<file path="src/rtl/fetch_stage_pkg.sv">
// Shared definitions for the instruction fetch stage: data width, reset
// defaults, FSM state encoding and the PC increment helper.
package fetch_stage_pkg;

    localparam int unsigned XLEN = 32;

    localparam logic [XLEN-1:0] DEFAULT_RESET_PC  = 32'h0000_0000;
    localparam logic [XLEN-1:0] DEFAULT_NOP_INSTR = 32'h0000_0000;

    // StFetch: request outstanding. StHold: acked word parked in the hold buffer.
    typedef enum logic [0:0] {
        StFetch = 1'b0,
        StHold  = 1'b1
    } fetch_state_e;

    // Sequential PC; wraps modulo 2^32 by construction.
    function automatic logic [XLEN-1:0] pc_incr(input logic [XLEN-1:0] pc);
        return pc + 32'd4;
    endfunction

endpackage

</file>
<file path="src/rtl/fetch_stage_if2id_reg.sv">
// IF/ID pipeline register. Priority: flush > freeze > load > bubble.
// A bubble or flush replaces the instruction with NOP and keeps Next_Address.
module if2id_reg
    import fetch_stage_pkg::*;
#(
    parameter logic [XLEN-1:0] NOP_INSTR = DEFAULT_NOP_INSTR
) (
    input  logic            i_clk,
    input  logic            i_rst,
    input  logic            i_load,
    input  logic            i_freeze,
    input  logic            i_flush,
    input  logic [XLEN-1:0] i_instr,
    input  logic [XLEN-1:0] i_next_addr,
    output logic [XLEN-1:0] o_instr,
    output logic [XLEN-1:0] o_next_addr,
    output logic            o_valid
);

    logic [XLEN-1:0] r_instr;
    logic [XLEN-1:0] r_next_addr;
    logic            r_valid;

    // Pipeline register update with flush/freeze/load priority.
    always_ff @(posedge i_clk or posedge i_rst) begin
        if (i_rst) begin
            r_instr     <= NOP_INSTR;
            r_next_addr <= '0;
            r_valid     <= 1'b0;
        end else if (i_flush) begin
            r_instr <= NOP_INSTR;
            r_valid <= 1'b0;
        end else if (!i_freeze) begin
            if (i_load) begin
                r_instr     <= i_instr;
                r_next_addr <= i_next_addr;
                r_valid     <= 1'b1;
            end else begin
                r_instr <= NOP_INSTR;
                r_valid <= 1'b0;
            end
        end
    end

    assign o_instr     = r_instr;
    assign o_next_addr = r_next_addr;
    assign o_valid     = r_valid;

endmodule

</file>
<file path="src/rtl/fetch_stage.sv">
// Instruction fetch stage: PC, fetch FSM, one-word hold buffer and the
// IF/ID register. Optional performance counters with FETCH_STAGE_PERF_EN.
module fetch_stage
    import fetch_stage_pkg::*;
#(
    parameter logic [XLEN-1:0] RESET_PC  = DEFAULT_RESET_PC,
    parameter logic [XLEN-1:0] NOP_INSTR = DEFAULT_NOP_INSTR
) (
    input  logic            clk,
    input  logic            rst,
    input  logic            PCWrite,
    input  logic            freeze,
    input  logic            PCSrc,
    input  logic [XLEN-1:0] Branch_Address,
    input  logic            flush,
    output logic            imem_req,
    output logic [XLEN-1:0] imem_addr,
    input  logic            imem_ack,
    input  logic [XLEN-1:0] imem_rdata,
    output logic [XLEN-1:0] Instruction,
    output logic [XLEN-1:0] Next_Address,
`ifdef FETCH_STAGE_PERF_EN
    output logic [31:0]     perf_fetch_cnt,
    output logic [31:0]     perf_stall_cnt,
`endif
    output logic            if_valid
);

    fetch_state_e    r_state;
    logic [XLEN-1:0] r_pc;
    logic [XLEN-1:0] r_buf_instr;
    logic [XLEN-1:0] r_buf_next;
    logic            r_pend;
    logic [XLEN-1:0] r_pend_addr;

    fetch_state_e    w_state_nxt;
    logic [XLEN-1:0] w_pc_nxt;
    logic [XLEN-1:0] w_pc_plus4;
    logic [XLEN-1:0] w_buf_instr_nxt;
    logic [XLEN-1:0] w_buf_next_nxt;
    logic            w_pend_nxt;
    logic [XLEN-1:0] w_pend_addr_nxt;
    logic            w_load;
    logic [XLEN-1:0] w_load_instr;
    logic [XLEN-1:0] w_load_next;

    assign w_pc_plus4 = pc_incr(r_pc);

    // The PC must not move while a request is outstanding, so a redirect seen
    // before the ack is parked in r_pend/r_pend_addr and applied on the ack.
    assign imem_req  = (r_state == StFetch) && !rst;
    assign imem_addr = r_pc;

    // State register, PC, hold buffer and pending redirect.
    always_ff @(posedge clk or posedge rst) begin
        if (rst) begin
            r_state     <= StFetch;
            r_pc        <= RESET_PC;
            r_buf_instr <= '0;
            r_buf_next  <= '0;
            r_pend      <= 1'b0;
            r_pend_addr <= '0;
        end else begin
            r_state     <= w_state_nxt;
            r_pc        <= w_pc_nxt;
            r_buf_instr <= w_buf_instr_nxt;
            r_buf_next  <= w_buf_next_nxt;
            r_pend      <= w_pend_nxt;
            r_pend_addr <= w_pend_addr_nxt;
        end
    end

    // Next-state, PC selection and IF/ID load request.
    always_comb begin
        w_state_nxt     = r_state;
        w_pc_nxt        = r_pc;
        w_buf_instr_nxt = r_buf_instr;
        w_buf_next_nxt  = r_buf_next;
        w_pend_nxt      = r_pend;
        w_pend_addr_nxt = r_pend_addr;
        w_load          = 1'b0;
        w_load_instr    = imem_rdata;
        w_load_next     = w_pc_plus4;

        case (r_state)
            StFetch: begin
                if (imem_ack) begin
                    if (r_pend || PCSrc) begin
                        // Wrong-path word: drop it; a fresh redirect beats the parked one.
                        w_pc_nxt   = PCSrc ? Branch_Address : r_pend_addr;
                        w_pend_nxt = 1'b0;
                    end else if (!freeze && PCWrite) begin
                        w_load   = 1'b1;
                        w_pc_nxt = w_pc_plus4;
                    end else begin
                        w_buf_instr_nxt = imem_rdata;
                        w_buf_next_nxt  = w_pc_plus4;
                        w_state_nxt     = StHold;
                    end
                end else if (PCSrc) begin
                    w_pend_nxt      = 1'b1;
                    w_pend_addr_nxt = Branch_Address;
                end
            end
            StHold: begin
                if (PCSrc) begin
                    w_pc_nxt    = Branch_Address;
                    w_state_nxt = StFetch;
                end else if (!freeze && PCWrite) begin
                    w_load       = 1'b1;
                    w_load_instr = r_buf_instr;
                    w_load_next  = r_buf_next;
                    w_pc_nxt     = w_pc_plus4;
                    w_state_nxt  = StFetch;
                end
            end
            default: begin
                w_state_nxt = StFetch;
            end
        endcase
    end

    if2id_reg #(
        .NOP_INSTR (NOP_INSTR)
    ) u_if2id (
        .i_clk       (clk),
        .i_rst       (rst),
        .i_load      (w_load),
        .i_freeze    (freeze),
        .i_flush     (flush),
        .i_instr     (w_load_instr),
        .i_next_addr (w_load_next),
        .o_instr     (Instruction),
        .o_next_addr (Next_Address),
        .o_valid     (if_valid)
    );

`ifdef FETCH_STAGE_PERF_EN
    logic [31:0] r_perf_fetch;
    logic [31:0] r_perf_stall;
    logic        w_fetch_evt;
    logic        w_stall_evt;

    // A valid word enters IF/ID only when loaded and not flushed.
    assign w_fetch_evt = w_load && !flush;
    assign w_stall_evt = (r_state == StHold) || ((r_state == StFetch) && !imem_ack);

    // Free-running wrap-around event counters.
    always_ff @(posedge clk or posedge rst) begin
        if (rst) begin
            r_perf_fetch <= '0;
            r_perf_stall <= '0;
        end else begin
            if (w_fetch_evt) r_perf_fetch <= r_perf_fetch + 32'd1;
            if (w_stall_evt) r_perf_stall <= r_perf_stall + 32'd1;
        end
    end

    assign perf_fetch_cnt = r_perf_fetch;
    assign perf_stall_cnt = r_perf_stall;
`endif

endmodule

</file>
<file path="config.mk">
export PLATFORM = asap7
export DESIGN_NAME = fetch_stage
export DESIGN_NICKNAME = d
export VERILOG_FILES = /design/src/rtl/fetch_stage_pkg.sv /design/src/rtl/fetch_stage_if2id_reg.sv /design/src/rtl/fetch_stage.sv
export SDC_FILE = /design/constraint.sdc
export NUM_CORES = 1
export LEC_CHECK = 0
export ABC_AREA = 1
export BUFFER_PORTS_ARGS = -buffer_cell BUFx4_ASAP7_75t_R
export CAP_MARGIN = 5
export CORE_MARGIN = 1.2
export CORE_UTILIZATION = 57
export CORNER = TC
export CTS_BUF_LIST = BUFx16f_ASAP7_75t_R
export CTS_CLUSTER_SIZE = 10
export DETAILED_ROUTE_END_ITERATION = 16
export PLACE_DENSITY_LB_ADDON = 0.05
export SLEW_MARGIN = 10
export SYNTH_ARGS = -nofsm -noshare
export SYNTH_HDL_FRONTEND = slang
export SYNTH_SLANG_ARGS = --single-unit
</file>
<file path="constraint.sdc">
# times in ps, capacitances in fF
create_clock -name clk -period 630 [get_ports clk]
set_input_delay 31.5 -clock clk [delete_from_list [all_inputs] [get_ports clk]]
set_output_delay 31.5 -clock clk [all_outputs]
set_load 0.5 [all_outputs]
</file>
After elaboration in Yosys (flattened, before gate mapping)

Index checks and enable logic that the tools add are counted.

Logic and storage cells: 59
Input port bits: 71
Bits in registers: 195
Output and inout port bits: 98

Add/subtract/negate cells: 1
Mux-type cells: 31
Bitwise operators: 5
Reduce and logical (&&, ||, !) cells: 10
Equality and inequality tests: 3

Operators with widths:

| cell                                          | count |
|---|---|
| two-way mux 32 bit                            | 14 |
| one-hot mux 32 bit (2 select lines)           | 1 |
| adder 32 x 3 -> 32 bit, second input constant | 1 |
| two-way mux 1 bit                             | 14 |
| AND reduction 3 bit                           | 3 |
| NOT 1 bit                                     | 5 |
| != test 2 x 1 -> 1 bit, second input constant | 2 |
| one-hot mux 1 bit (2 select lines)            | 2 |
| logical AND 1 bit                             | 2 |
| logical NOT 1 bit                             | 2 |
| != test 2 bit, second input constant          | 1 |
| AND reduction 2 bit                           | 1 |
| nonzero test 2 bit                            | 1 |
| logical OR 1 bit                              | 1 |

Logic depth before layout (Yosys ltp)

Gate-level depths: netlist (run 1).

Depth in word-level cells: 9
Depth in mapped cells: 10
Mapped depth without buffers: 9

Cells and area by module

A second synthesis (run 1) with hierarchy kept.

Cell total of the unflattened synthesis: 1413
Area, all modules: 186.828 um^2

By module, submodules not included:

| module      | cells each | seq. area each (um^2) | instances | area an instance (um^2) |
|---|---|---|---|---|
| fetch_stage | 1061       | 49.280                | 1         | 136.775 |
| if2id_reg   | 352        | 24.640                | 1         | 50.053 |

Least setup slack after synthesis (run 1)

OpenSTA, ideal clock, no wires.

Path type: register to register
Start point: register r_pc[2], in the netlist imem_addr[2]
End point: register u_if2id.r_next_addr[30], in the netlist u_if2id.o_next_addr[30]
Buffers on the path: 0
Arrival: 270.1 ps
Slack: 336.4 ps
Cell stages (with the launch flop): 9
Data required time: 606.5 ps
Period minus slack after synthesis: 293.6 ps
Setup time: 23.5 ps
Path through: DFFASRHQNx1 -> NOR2x2 -> NAND2x1 -> NOR2x2 -> NAND2x1 -> NOR2x1 -> XOR2x2 -> AO21x1 -> OAI21x1

Word-level cells in the longest chain between the ends: 4

Ends and longest elaborated chain:

| element                    | line                        | RTL |
|---|---|---|
| start: declaration         | fetch_stage.sv:30           | `logic [XLEN-1:0] r_pc;` |
| start signal: assignment   | fetch_stage.sv:65           | `r_pc <= w_pc_nxt;` |
| adder 32 x 3 -> 32 bit (*) | fetch_stage_pkg.sv:18       | `return pc + 32'd4;` |
| two-way mux 32 bit         | -                           |  |
| two-way mux 32 bit         | fetch_stage.sv:106          | `if (PCSrc) begin` |
| two-way mux 32 bit (*)     | fetch_stage.sv:85           | `case (r_state)` |
| end signal: assignment     | fetch_stage_if2id_reg.sv:36 | `r_next_addr <= i_next_addr;` |
| end: declaration           | fetch_stage_if2id_reg.sv:21 | `logic [XLEN-1:0] r_next_addr;` |

Every way passes the cells marked *; elsewhere a longest branch is shown, timed or not.
A chain may end at the register's enable or synchronous reset.

Worst setup path after layout (run 1)

Start point: register r_state
End point: register u_if2id.r_next_addr[17], in the netlist u_if2id.o_next_addr[17]

Word-level cells in the longest chain between the ends: 3
Elaborated cells on any way between the ends: 4
Classes of those cells: 2 x mux; 1 x bitwise; 1 x reduce/logical

Ends and longest elaborated chain:

| element                            | line              | RTL |
|---|---|---|
| start: declaration                 | fetch_stage.sv:29 | `fetch_state_e r_state;` |
| start signal: assignment           | fetch_stage.sv:57 | `r_state <= StFetch;` |
| start signal: assignment           | fetch_stage.sv:64 | `r_state <= w_state_nxt;` |
| NOT 1 bit (no line)                | -                 |  |
| one-hot mux 1 bit (2 select lines) | fetch_stage.sv:85 |  |
| AND reduction 3 bit (no line)      | -                 |  |

Parallel ways exist; a longest one is shown, timed or not.

==> out/metrics.yaml, run 1 <==
status:
  status: "finished with violations"
  violations: "max-slew violations"
sta:
  max_freq_ghz: 1.93
  hold_viol_final: 0
  setup_violations: 0
  tightestPinTransition_ps: 380
  slew_violations: 72
  relSlewSlack: -0.186
  period_needed_ps: 517
  skew_ps: 7.53
  tns_ps: 0
  rsz0062_at_grt: "false"
  worst_slack_ps: 113
  post-route-period-util: 0.821
drt:
  first_pass_iters: 4
  drc: 0
  wl_per_cell_um: 2.19
  drtIter0Drc: 376
  ant_nets: 0
  wl_m3_mm: 1.73
  wl_m4_um: 512
  wl_m2_mm: 1.48
  dr_total_vias: 12900
  totalWireLength_mm: 3.84
  vias_per_cell: 7.39
critical_path:
  critical_path_required_ps: 669
  reg2reg_slack_ps: 113
  crit_end: "u_if2id.o_next_addr[17]"
  cp_max_fo: 66
  rr_endpoint: "u_if2id.o_next_addr[17]"
  start_kind: "flop"
  end_kind: "flop"
  arrival_ps: 556
  r2r_cells: 6
  crit_type: "flop to flop"
  r2r_start: "r_state"
  critPathLaunch: "r_state"
floorplanning:
  rows: 64
  dieArea_um2: 395
  die_y_um: 19.9
  ios: 169
  die_w_um: 19.9
  initial_core_util: 0.580
  core_um2: 300
logic_synthesis:
  synth-seq-area-share: 0.424
  synthArstFlopShare: 1.00
  yosys-top-cells-area: "DFFASRHQNx1 (42%), NOR2x1 (10%), AO21x1 (10%)"
  yosysWarningCount: 1
  synth_top_area_share: 0.424
  synth_compound_area_frac: 0.262
  ys_top_cells_by_count: "NOR2x1 (206), AO21x1 (203), DFFASRHQNx1 (195)"
  synth.most_common_cell: "NOR2x1"
  synth_xor_area_frac: 0.0138
  ys_seq_elements: 195
  netlist_instances: 1301
  synth_cell_type_count: 36
  synth-simple-area-share: 0.223
  synth_fa_ha_area_frac: 0
  yosysTopAreaCell: "DFFASRHQNx1"
  syn-cell-area_um2: 174
  synth_comb_area_leader: "compound AO/OA/AOI/OAI gates"
  ys.flop_type: "DFFASRHQNx1"
  syn-mean-instance-area_um2: 0.134
global_route:
  grt_pass1_vias: 11300
  grt_pass1_wl_mm: 5.97
  grt_usage: 0.119
  grt_overflow: 0
  grt_max_degree: 188
placement:
  place.gp.congestion: 0.568
  pre_cts_slack_ps: 123
  port_buffers: 168
  dp_hpwl_mm: 2.67
final_layout:
  fillers: 1654
  layout.nets: 1681
  n_antenna_cell: 0
  multi_input_area_um2: 86.9
  register_area_um2: 73.9
  drive_gt1_frac: 0.208
  area_growth_pct: 18.6
worst_hold_path:
  hold_class: "primary input to asynchronous set/reset pin"
pwr:
  power_leakage_nw: 143
  powerDensity_nw_per_um2: 6240
  ir_worst_vdd_mv: 3.02
cts:
  path_clk_slew_ps: 15
  cts_tree: "done"
  cts_buffers: 17
  cts_setup_buffers: 0
  cts_root_buf: "BUFx16f"
  clock_latency_ps: 63
  post_cts_resized: 0
  h-tree-depth: 4
  cts_buffer_depth: 2
  cts.sinks: 195
flow_run:
  maxCapViolCount: 0
==> worst max-delay path, cell delays in order (launching register included) <==
cell and delay [ps]:
DFFASRHQNx1 80, INVx2 19, NAND2x2 16, BUFx3 90
INVx2 152, OA211x2 94, OAI21x1 14
==> metrics by stage <==
stage	instances	cell area [um^2]	utilization	hold WS, ps	total power [mW]
after floorplan	1495	183	-	54.8	0.808
after global placement	1715	198	0.659	45.1	0.921
after detailed placement	1715	198	0.659	45.2	0.928
after CTS	1749	206	0.684	7.83	1.29
after global routing	1751	207	0.687	10.4	1.33
final	1751	207	0.687	12.9	1.29
==> per-layer routing <==
layer	global-route usage	share of wire	up-vias
M6	0	0	0
M2	0.311	0.38	7158
M7	0	0	-
M5	0.0243	0.029	0
M3	0.214	0.45	932
M4	0.0367	0.13	120
M1	-	-	4725
==> logic make-up after synthesis <==
family                    after synthesis
and+or+nand+nor                       431
AOI/OAI and AO/OA                     428
DFF                                   195
other                                   1
buffers and inverters                 231
xor gates and xnor gates               15
==> cell usage in the layout (no fill, tap or decap), drive strengths merged <==
cell type    n
INV        157
OR3          9
AO31         4
AND3        20
AO22         4
AO32        50
OAI22        1
AOI221      13
OAI21       78
OA211        2
AO221        6
CKINVDC      3
AND2        51
NOR3         1
TIEHI      195
NAND3       10
BUF        199
AOI21       31
DFFASRHQN  195
NOR2       209
OA22         1
XOR2        15
NAND2      128
AO21       204
AOI211       2
OR2          3
OA21        32
==> sequential cells by signal, summed over array words and instances (netlist names) <==
signal,cells
u_if2id.o_valid,1
r_buf_next,32
r_pend,1
u_if2id.o_instr,32
r_state,1
u_if2id.o_next_addr,32
r_buf_instr,32
r_pend_addr,32
imem_addr,32
==> worst min path at each step <==
| stage | startpoint | endpoint | slack, ps | cells after the start |
|---|---|---|---|---|
| 6_report | rst | r_buf_instr[26] | 13 | 4 |
| 5_1_grt | rst | r_buf_instr[26] | 10 | 4 |
| 3_5_place_dp | rst | r_buf_instr[26] | 45 | 2 |
| 4_1_cts | rst | r_buf_instr[29] | 8 | 4 |
| 3_3_place_gp | rst | u_if2id.o_instr[25] | 45 | 2 |
| 2_1_floorplan | u_if2id.o_next_addr[10] | u_if2id.o_next_addr[10] | 55 | 1 |
==> power by group <==
part / switching [mW] / internal [mW]
Sequential: 0.0720 / 0.415
Clock: 0.164 / 0.199
Combinational: 0.223 / 0.217
Total: 0.459 / 0.831
==> final cells by class <==
cell class	instances	share of cell area
Inverter	145	0.0316
Sequential cell	195	0.358
Multi-Input combinational cell	874	0.421
Clock inverter	15	0.0102
Tie cell	195	0.0413
Clock buffer	17	0.0264
Timing Repair Buffer	182	0.0939
Tap cell	128	0.0181
==> what timing repair did <==
action / CTS / global route
endpoints found under the setup margin: 0 / 0
hold buffers: 2 / 0
endpoints found under the hold margin: 8 / 0
Note: power is estimated with default switching activity, not from simulation.
==> run 2, diff against run 1 <==
==> constraint.sdc (replaced) <==
# times in ps, capacitances in fF
create_clock -name clk -period 530 [get_ports clk]
set_input_delay 26.5 -clock clk [delete_from_list [all_inputs] [get_ports clk]]
set_output_delay 26.5 -clock clk [all_outputs]
set_load 0.5 [all_outputs]
==> run 2 against run 1 <==
Compared with the run above:
- the run now ends clean
- count of clock-buffer cells in the layout unchanged
- non-clock buffer count up 5
- critical path depth increased by 2
- via count down 0.22%
- die area unchanged
- clock skew grew 1.7 ps
- core utilization is 0.23 points lower
==> out/metrics.yaml, run 2 (synthesis gave the netlist of run 1 again) <==
placement:
  place.gp.congestion: 0.576  # was 0.568
  dp_cells: 1722  # was 1715
  dp_hpwl_mm: 2.72  # was 2.67 mm
  port_buffers: 168  # unchanged
  dpl_cell_area_um2: 199  # was 198 um^2
pwr:
  power_leakage_nw: 142  # was 143 nW
  seqPwrFrac: 0.383  # was 0.378
  power.switching_mw: 0.530  # was 0.459 mW
  powerDensity_nw_per_um2: 7340  # was 6240 nW/um^2
  internal_power_mw: 0.980  # was 0.831 mW
  ir_worst_vdd_mv: 4.15  # was 3.02 mV
  p_clk_frac: 0.272  # was 0.281
  power_mw: 1.51  # was 1.29 mW
  swShare: 0.351  # was 0.356
  power_frac_comb: 0.346  # was 0.341
floorplanning:
  ios: 169  # unchanged
  dieArea_um2: 395  # unchanged
  initial_core_util: 0.580  # unchanged
  core_um2: 300  # unchanged
  die_y_um: 19.9  # unchanged
  die_w_um: 19.9  # unchanged
  rows: 64  # unchanged
final_layout:
  area_growth_pct: 18.2  # was 18.6%
  final_cells: 1756  # was 1751
  final_common_cell: "NOR2x1"  # unchanged
  layout.nets: 1686  # was 1681
  n_antenna_cell: 0  # unchanged
  drive_gt1_frac: 0.209  # was 0.208
  design_area_um2: 206  # was 207 um^2
  fin_util: 0.685  # was 0.687
  mostFrequentLayoutCells: "NOR2x1 (206), AO21x1 (203), DFFASRHQNx1 (195), TIEHIx1 (195), BUFx4 (168)"  # unchanged
drt:
  wl_m3_mm: 1.71  # was 1.73 mm
  ant_nets: 0  # unchanged
  drc: 0  # unchanged
  wl_m2_mm: 1.47  # was 1.48 mm
  wl_m4_um: 468  # was 512 um
  dr_total_vias: 12900  # about the same
  vias_per_cell: 7.35  # was 7.39
  drtIter0Drc: 334  # was 376
  first_pass_iters: 4  # unchanged
  totalWireLength_mm: 3.81  # was 3.84 mm
  wl_per_cell_um: 2.17  # was 2.19 um
critical_path:
  end_kind: "flop"  # unchanged
  critical_path_required_ps: 582  # was 669 ps
  cp_max_fo: 30  # was 66
  r2r_cells: 8  # was 6
  crit_family: "compound AO/OA/AOI/OAI gates"  # was buffers and inverters
  slowest_stage: "DFFASRHQNx1"  # was INVx2
  path_cells: "INVx2 -> NAND2x2 -> OA21x2 -> NOR2x2 -> NAND2x2 -> INVx3 -> OA21x2 -> AO22x1"  # was INVx2 -> NAND2x2 -> BUFx3 -> INVx2 -> OA211x2 -> OAI21x1
  rr_endpoint: "u_if2id.o_next_addr[4]"  # was u_if2id.o_next_addr[17]
  critical_path_buf_inv_count: 2  # was 3
  crit_type: "flop to flop"  # unchanged
  start_kind: "flop"  # unchanged
  slowest_delay_ps: 80  # was 152 ps
  reg2reg_slack_ps: 129  # was 113 ps
  arrival_ps: 453  # was 556 ps
  r2r_start: "r_state"  # unchanged
cts:
  cts_buffer_depth: 2  # unchanged
  cts_buffers: 17  # unchanged
  clock_latency_ps: 64  # was 63 ps
  h-tree-depth: 4  # unchanged
  cts_root_buf: "BUFx16f"  # unchanged
  path_clk_slew_ps: 17  # was 15 ps
  cts.sinks: 195  # unchanged
  cts_tree: "done"  # unchanged
flow_run:
  maxCapViolCount: 0  # unchanged
worst_hold_path:
  hold_class: "primary input to asynchronous set/reset pin"  # unchanged
sta:
  post-route-period-util: 0.756  # was 0.821
  tns_ps: 0  # unchanged
  slew_violations: 0  # was 72
  skew_ps: 9.23  # was 7.53 ps
  tightestPinTransition_ps: 310  # was 380 ps
  period_needed_ps: 401  # was 517 ps
  rsz0062_at_grt: "false"  # unchanged
  hold_viol_final: 0  # unchanged
  max_freq_ghz: 2.49  # was 1.93 GHz
  setup_violations: 0  # unchanged
  relSlewSlack: 0.0302  # was -0.186
global_route:
  grt_overflow: 0  # unchanged
  grt_pass1_vias: 11400  # was 11300
  grt_max_degree: 115  # was 188
  grt_pass1_wl_mm: 5.95  # was 5.97 mm
  grt_usage: 0.118  # was 0.119
status:
  status: "completed"  # was finished with violations
==> run 2: cell count changes in the layout (fill, tap and decap cells not counted) <==
cell	before	now
BUFx10	2	0
BUFx2	2	1
BUFx24	2	1
BUFx3	6	12
BUFx6f	2	5
CKINVDCx5p33	2	1
CKINVDCx8	1	0
INVx1	138	140
INVx2	4	8
INVx3	3	4
INVx4	6	3
INVx6	2	0
==> run 2: how the worst max path moves through the flow <==
stage | startpoint | endpoint | slack (ps) | depth (start not counted)
3_5_place_dp | PCSrc | u_if2id.o_next_addr[4] | 144 | 9
6_report | r_state | u_if2id.o_next_addr[4] | 129 | 8
3_3_place_gp | PCSrc | u_if2id.o_next_addr[4] | 148 | 9
4_1_cts | r_state | u_if2id.o_next_addr[4] | 140 | 8
2_1_floorplan | imem_addr[2] | u_if2id.o_next_addr[30] | 236 | 8
5_1_grt | r_state | u_if2id.o_next_addr[4] | 120 | 8
==> run 2: power groups by stage <==
stage / logic (mW) / registers, mW / clock network, mW
2_1_floorplan: 0.385 / 0.574 / 0
3_3_place_gp: 0.514 / 0.582 / 0
3_5_place_dp: 0.519 / 0.584 / 0
4_1_cts: 0.521 / 0.578 / 0.413
5_1_grt: 0.550 / 0.584 / 0.427
6_report: 0.522 / 0.578 / 0.410
==> run 2: timing repair <==
item / 4_1_cts / 5_1_grt
setup buffers: 0 / 0
resized for setup: 0 / 0
hold endpoints to repair: 0 / 29
hold buffers: 0 / 1
==> run 2: worst register-to-register path, stage delays in order, from the launching register on <==
cell	delay, ps
DFFASRHQNx1	80
INVx2	19
NAND2x2	19
OA21x2	31
NOR2x2	16
NAND2x2	62
INVx3	88
OA21x2	48
AO22x1	28
==> run 2: per-layer routing <==
metal  share of wire  track usage  vias up
M6                 0            0        0
M4              0.12       0.0313      129
M7                 0            0        -
M5             0.044       0.0357        0
M1                 -            -     4735
M3              0.45        0.211      929
M2              0.38        0.304     7113
==> run 2: layout make-up <==
type,instances,area (um^2)
Clock buffer,17,5.45
Clock inverter,15,1.34
Fill cell,1628,94.7
Inverter,145,6.53
Multi-Input combinational cell,874,86.9
Sequential cell,195,73.9
Tap cell,128,3.73
Tie cell,195,8.53
Timing Repair Buffer,187,19.4
==> run 2: per-stage QoR <==
stage | hold slack, ps | setup WS (ps)
floorplan | 51.0 | 236
global placement | 57.6 | 148
detailed placement | 57.7 | 144
CTS | 8.15 | 140
global route | 4.95 | 120
finish | 1.32 | 129
==> run 3, diff against run 2 <==
--- a/config.mk
+++ b/config.mk
@@ -5,7 +5,7 @@
 export SDC_FILE = /design/constraint.sdc
 export NUM_CORES = 1
 export LEC_CHECK = 0
-export ABC_AREA = 1
+export ABC_AREA = 0
 export BUFFER_PORTS_ARGS = -buffer_cell BUFx4_ASAP7_75t_R
 export CAP_MARGIN = 5
 export CORE_MARGIN = 1.2
==> constraint.sdc (replaced) <==
# times in ps, capacitances in fF
create_clock -name clk -period 410 [get_ports clk]
set_input_delay 20.5 -clock clk [delete_from_list [all_inputs] [get_ports clk]]
set_output_delay 20.5 -clock clk [all_outputs]
set_load 0.5 [all_outputs]
==> run 3 against run 2 <==
Compared with the run above:
- via count decreased by 17%
- largest cell class is now sequential cells
- synthesized cell count shrank 26%
- count of clock-buffer cells in the layout stayed put
- cell count fell by 14%
==> out/metrics.yaml, run 3 <==
status:
  status: "completed"  # unchanged
sta:
  slew_violations: 0  # unchanged
  setup_violations: 0  # unchanged
  worst_slack_ps: 52.1  # was 129 ps
  rsz0062_at_grt: "false"  # unchanged
  holdWs_ps: 4.10  # was 1.32 ps
  hold_viol_final: 0  # unchanged
  max_freq_ghz: 2.79  # was 2.49 GHz
  tns_ps: 0  # unchanged
  relSlewSlack: 0.339  # was 0.0302
  tightestPinTransition_ps: 212  # was 310 ps
  post-route-period-util: 0.873  # was 0.756
  skew_ps: 8.88  # was 9.23 ps
  period_needed_ps: 358  # was 401 ps
critical_path:
  start_kind: "flop"  # unchanged
  crit_path_frequent_cell: "OR3x1"
  slowest_delay_ps: 73  # was 80 ps
  end_kind: "flop"  # unchanged
  r2r_cells: 6  # was 8
  arrival_ps: 392  # was 453 ps
  slowest_stage: "DFFASRHQNx1"  # unchanged
  cp_max_fo: 5  # was 30
  path_cells: "OR4x2 -> OR3x1 -> OR4x1 -> OA21x2 -> OR3x1 -> AOI22x1"  # was INVx2 -> NAND2x2 -> OA21x2 -> NOR2x2 -> NAND2x2 -> INVx3 -> OA21x2 -> AO22x1
  rr_endpoint: "u_if2id.o_next_addr[31]"  # was u_if2id.o_next_addr[4]
  critical_path_required_ps: 444  # was 582 ps
  reg2reg_slack_ps: 52  # was 129 ps
  r2r_start: "imem_addr[3]"  # was r_state
  crit_type: "flop to flop"  # unchanged
drt:
  totalWireLength_mm: 3.11  # was 3.81 mm
  drtIter0Drc: 273  # was 334
  wl_per_cell_um: 2.06  # was 2.17 um
  ant_nets: 0  # unchanged
  vias_per_cell: 7.09  # was 7.35
  wl_m2_mm: 1.12  # was 1.47 mm
  first_pass_iters: 4  # unchanged
  drc: 0  # unchanged
  dr_total_vias: 10700  # was 12900
  wl_m4_um: 378  # was 468 um
  wl_m3_mm: 1.52  # was 1.71 mm
cts:
  path_clk_slew_ps: 15  # was 17 ps
  clock_latency_ps: 64  # about the same
  cts_buffer_depth: 2  # unchanged
  cts_root_buf: "BUFx16f"  # unchanged
  cts_setup_buffers: 0  # unchanged
  cts.sinks: 195  # unchanged
  cts_tree: "done"  # unchanged
  h-tree-depth: 4  # unchanged
  cts_buffers: 17  # unchanged
global_route:
  grt_overflow: 0  # unchanged
  grt_pass1_wl_mm: 4.93  # was 5.95 mm
  grt_max_degree: 107  # was 115
  grt_usage: 0.112  # was 0.118
  grt_pass1_vias: 9562  # was 11400
logic_synthesis:
  yosysWarningCount: 1  # unchanged
  ys_seq_elements: 195  # unchanged
  yosysTopAreaCell: "DFFASRHQNx1"  # unchanged
  ys.flop_type: "DFFASRHQNx1"  # unchanged
  synth.most_common_cell: "DFFASRHQNx1"  # was NOR2x1
  netlist_instances: 964  # was 1301
  syn-cell-area_um2: 143  # was 174 um^2
  ys_top_cells_by_count: "DFFASRHQNx1 (195), AO21x1 (163), INVx1 (129)"  # was NOR2x1 (206), AO21x1 (203), DFFASRHQNx1 (195)
  syn-mean-instance-area_um2: 0.148  # was 0.134 um^2
  yosys-top-cells-area: "DFFASRHQNx1 (52%), AO21x1 (10%), NOR2x1 (7.2%)"  # was DFFASRHQNx1 (42%), NOR2x1 (10%), AO21x1 (10%)
  synth_top_area_share: 0.517  # was 0.424
  synth-seq-area-share: 0.517  # was 0.424
  synthArstFlopShare: 1.00  # unchanged
  synth_cell_type_count: 35  # was 36
floorplanning:
  core_um2: 247  # was 300 um^2
  dieArea_um2: 333  # was 395 um^2
  die_w_um: 18.2  # was 19.9 um
  ios: 169  # unchanged
  initial_core_util: 0.579  # was 0.580
  die_y_um: 18.2  # was 19.9 um
  rows: 58  # was 64
pwr:
  power_leakage_nw: 129  # was 142 nW
  powerDensity_nw_per_um2: 9800  # was 7340 nW/um^2
  power_mw: 1.79  # was 1.51 mW
  ir_worst_vdd_mv: 5.46  # was 4.15 mV
final_layout:
  fin_util: 0.740  # was 0.685
  area_growth_pct: 27.6  # was 18.2%
  mostFrequentLayoutCells: "DFFASRHQNx1 (195), TIEHIx1 (195), BUFx4 (168), AO21x1 (163), INVx1 (128)"  # was NOR2x1 (206), AO21x1 (203), DFFASRHQNx1 (195), TIEHIx1 (195), BUFx4 (168)
  layout.nets: 1447  # was 1686
  n_antenna_cell: 0  # unchanged
  drive_gt1_frac: 0.300  # was 0.209
placement:
  dp_hpwl_mm: 2.16  # was 2.72 mm
  pre_cts_slack_ps: 59.3  # was 144 ps
  place.gp.congestion: 0.556  # was 0.576
  port_buffers: 168  # unchanged
flow_run:
  maxCapViolCount: 0  # unchanged
worst_hold_path:
  min_to: "r_pend_addr[17]"
  hold_path_depth: 3
  hold_class: "primary input to flop"  # was primary input to asynchronous set/reset pin
  hp-start: "Branch_Address[17]"
-- run 3: cell types whose count changed in the layout (fill, tap and decap cells not counted), sizes merged, moves of 13 or more --
cell / change
OAI21: -54
AO21: -41
OA211: +13
AND2: -29
XNOR2: +26
AO32: -17
AOI21: -14
BUF: +77
NAND2: -104
OR3: +18
INV: -19
NOR2: -91
XOR2: -14
-- run 3: metal layers --
metal  track usage  up-vias  part of all wire
M5          0.0278        0             0.028
M6               0        0                 0
M7               0        -                 0
M3           0.221      794              0.49
M1               -     3884                 -
M2           0.274     5885              0.36
M4          0.0261       94              0.12
-- run 3: how the worst max path moves through the flow --
stage | start | to
6_report | imem_addr[3] | u_if2id.o_next_addr[31]
5_1_grt | imem_addr[3] | u_if2id.o_next_addr[31]
4_1_cts | imem_addr[3] | u_if2id.o_next_addr[31]
3_5_place_dp | imem_addr[3] | imem_addr[25]
3_3_place_gp | imem_addr[3] | u_if2id.o_next_addr[31]
2_1_floorplan | rst | imem_req
-- run 3: area by class of cell --
| cell class | count | area, um^2 |
|---|---|---|
| Sequential cell | 195 | 73.9 |
| Tap cell | 116 | 3.38 |
| Tie cell | 195 | 8.53 |
| Clock buffer | 17 | 5.45 |
| Inverter | 129 | 5.70 |
| Fill cell | 1302 | 64.3 |
| Clock inverter | 14 | 1.88 |
| Multi-Input combinational cell | 574 | 58.7 |
| Timing Repair Buffer | 264 | 25.1 |
-- run 3: worst max-delay path, delay by kind of cell (launching register included) --
kind,cells,cell delay (ps)
and+or+nand+nor,4,204
DFF,1,73
AOI/OAI and AO/OA,2,51
-- run 3: logic make-up (layout without fill, tap and decap cells) --
group	count (synthesis)	after routing	synth area share
xor+xnor	27	27	0.0307
buf+inv	194	424	0.0731
compound gates	319	319	0.237
simple gates	228	228	0.142
other cells	1	195	0.000306
flops	195	195	0.517
-- run 3: power breakdown --
| part | switching [mW] | internal [mW] |
|---|---|---|
| combinational | 0.214 | 0.288 |
| sequential | 0.106 | 0.640 |
| clock | 0.240 | 0.301 |
-- run 3: per-stage QoR --
| stage | instance area [um^2] | cells |
|---|---|---|
| 3_3_place_gp | 170 | 1394 |
| 3_5_place_dp | 170 | 1394 |
| 4_1_cts | 183 | 1503 |
| 6_report | 183 | 1504 |
| 5_1_grt | 183 | 1504 |
| 2_1_floorplan | 152 | 1158 |
-- run 3: timing repair --
item	CTS	global route
resized for setup	0	0
hold buffers	78	1
endpoints found under the hold margin	87	3
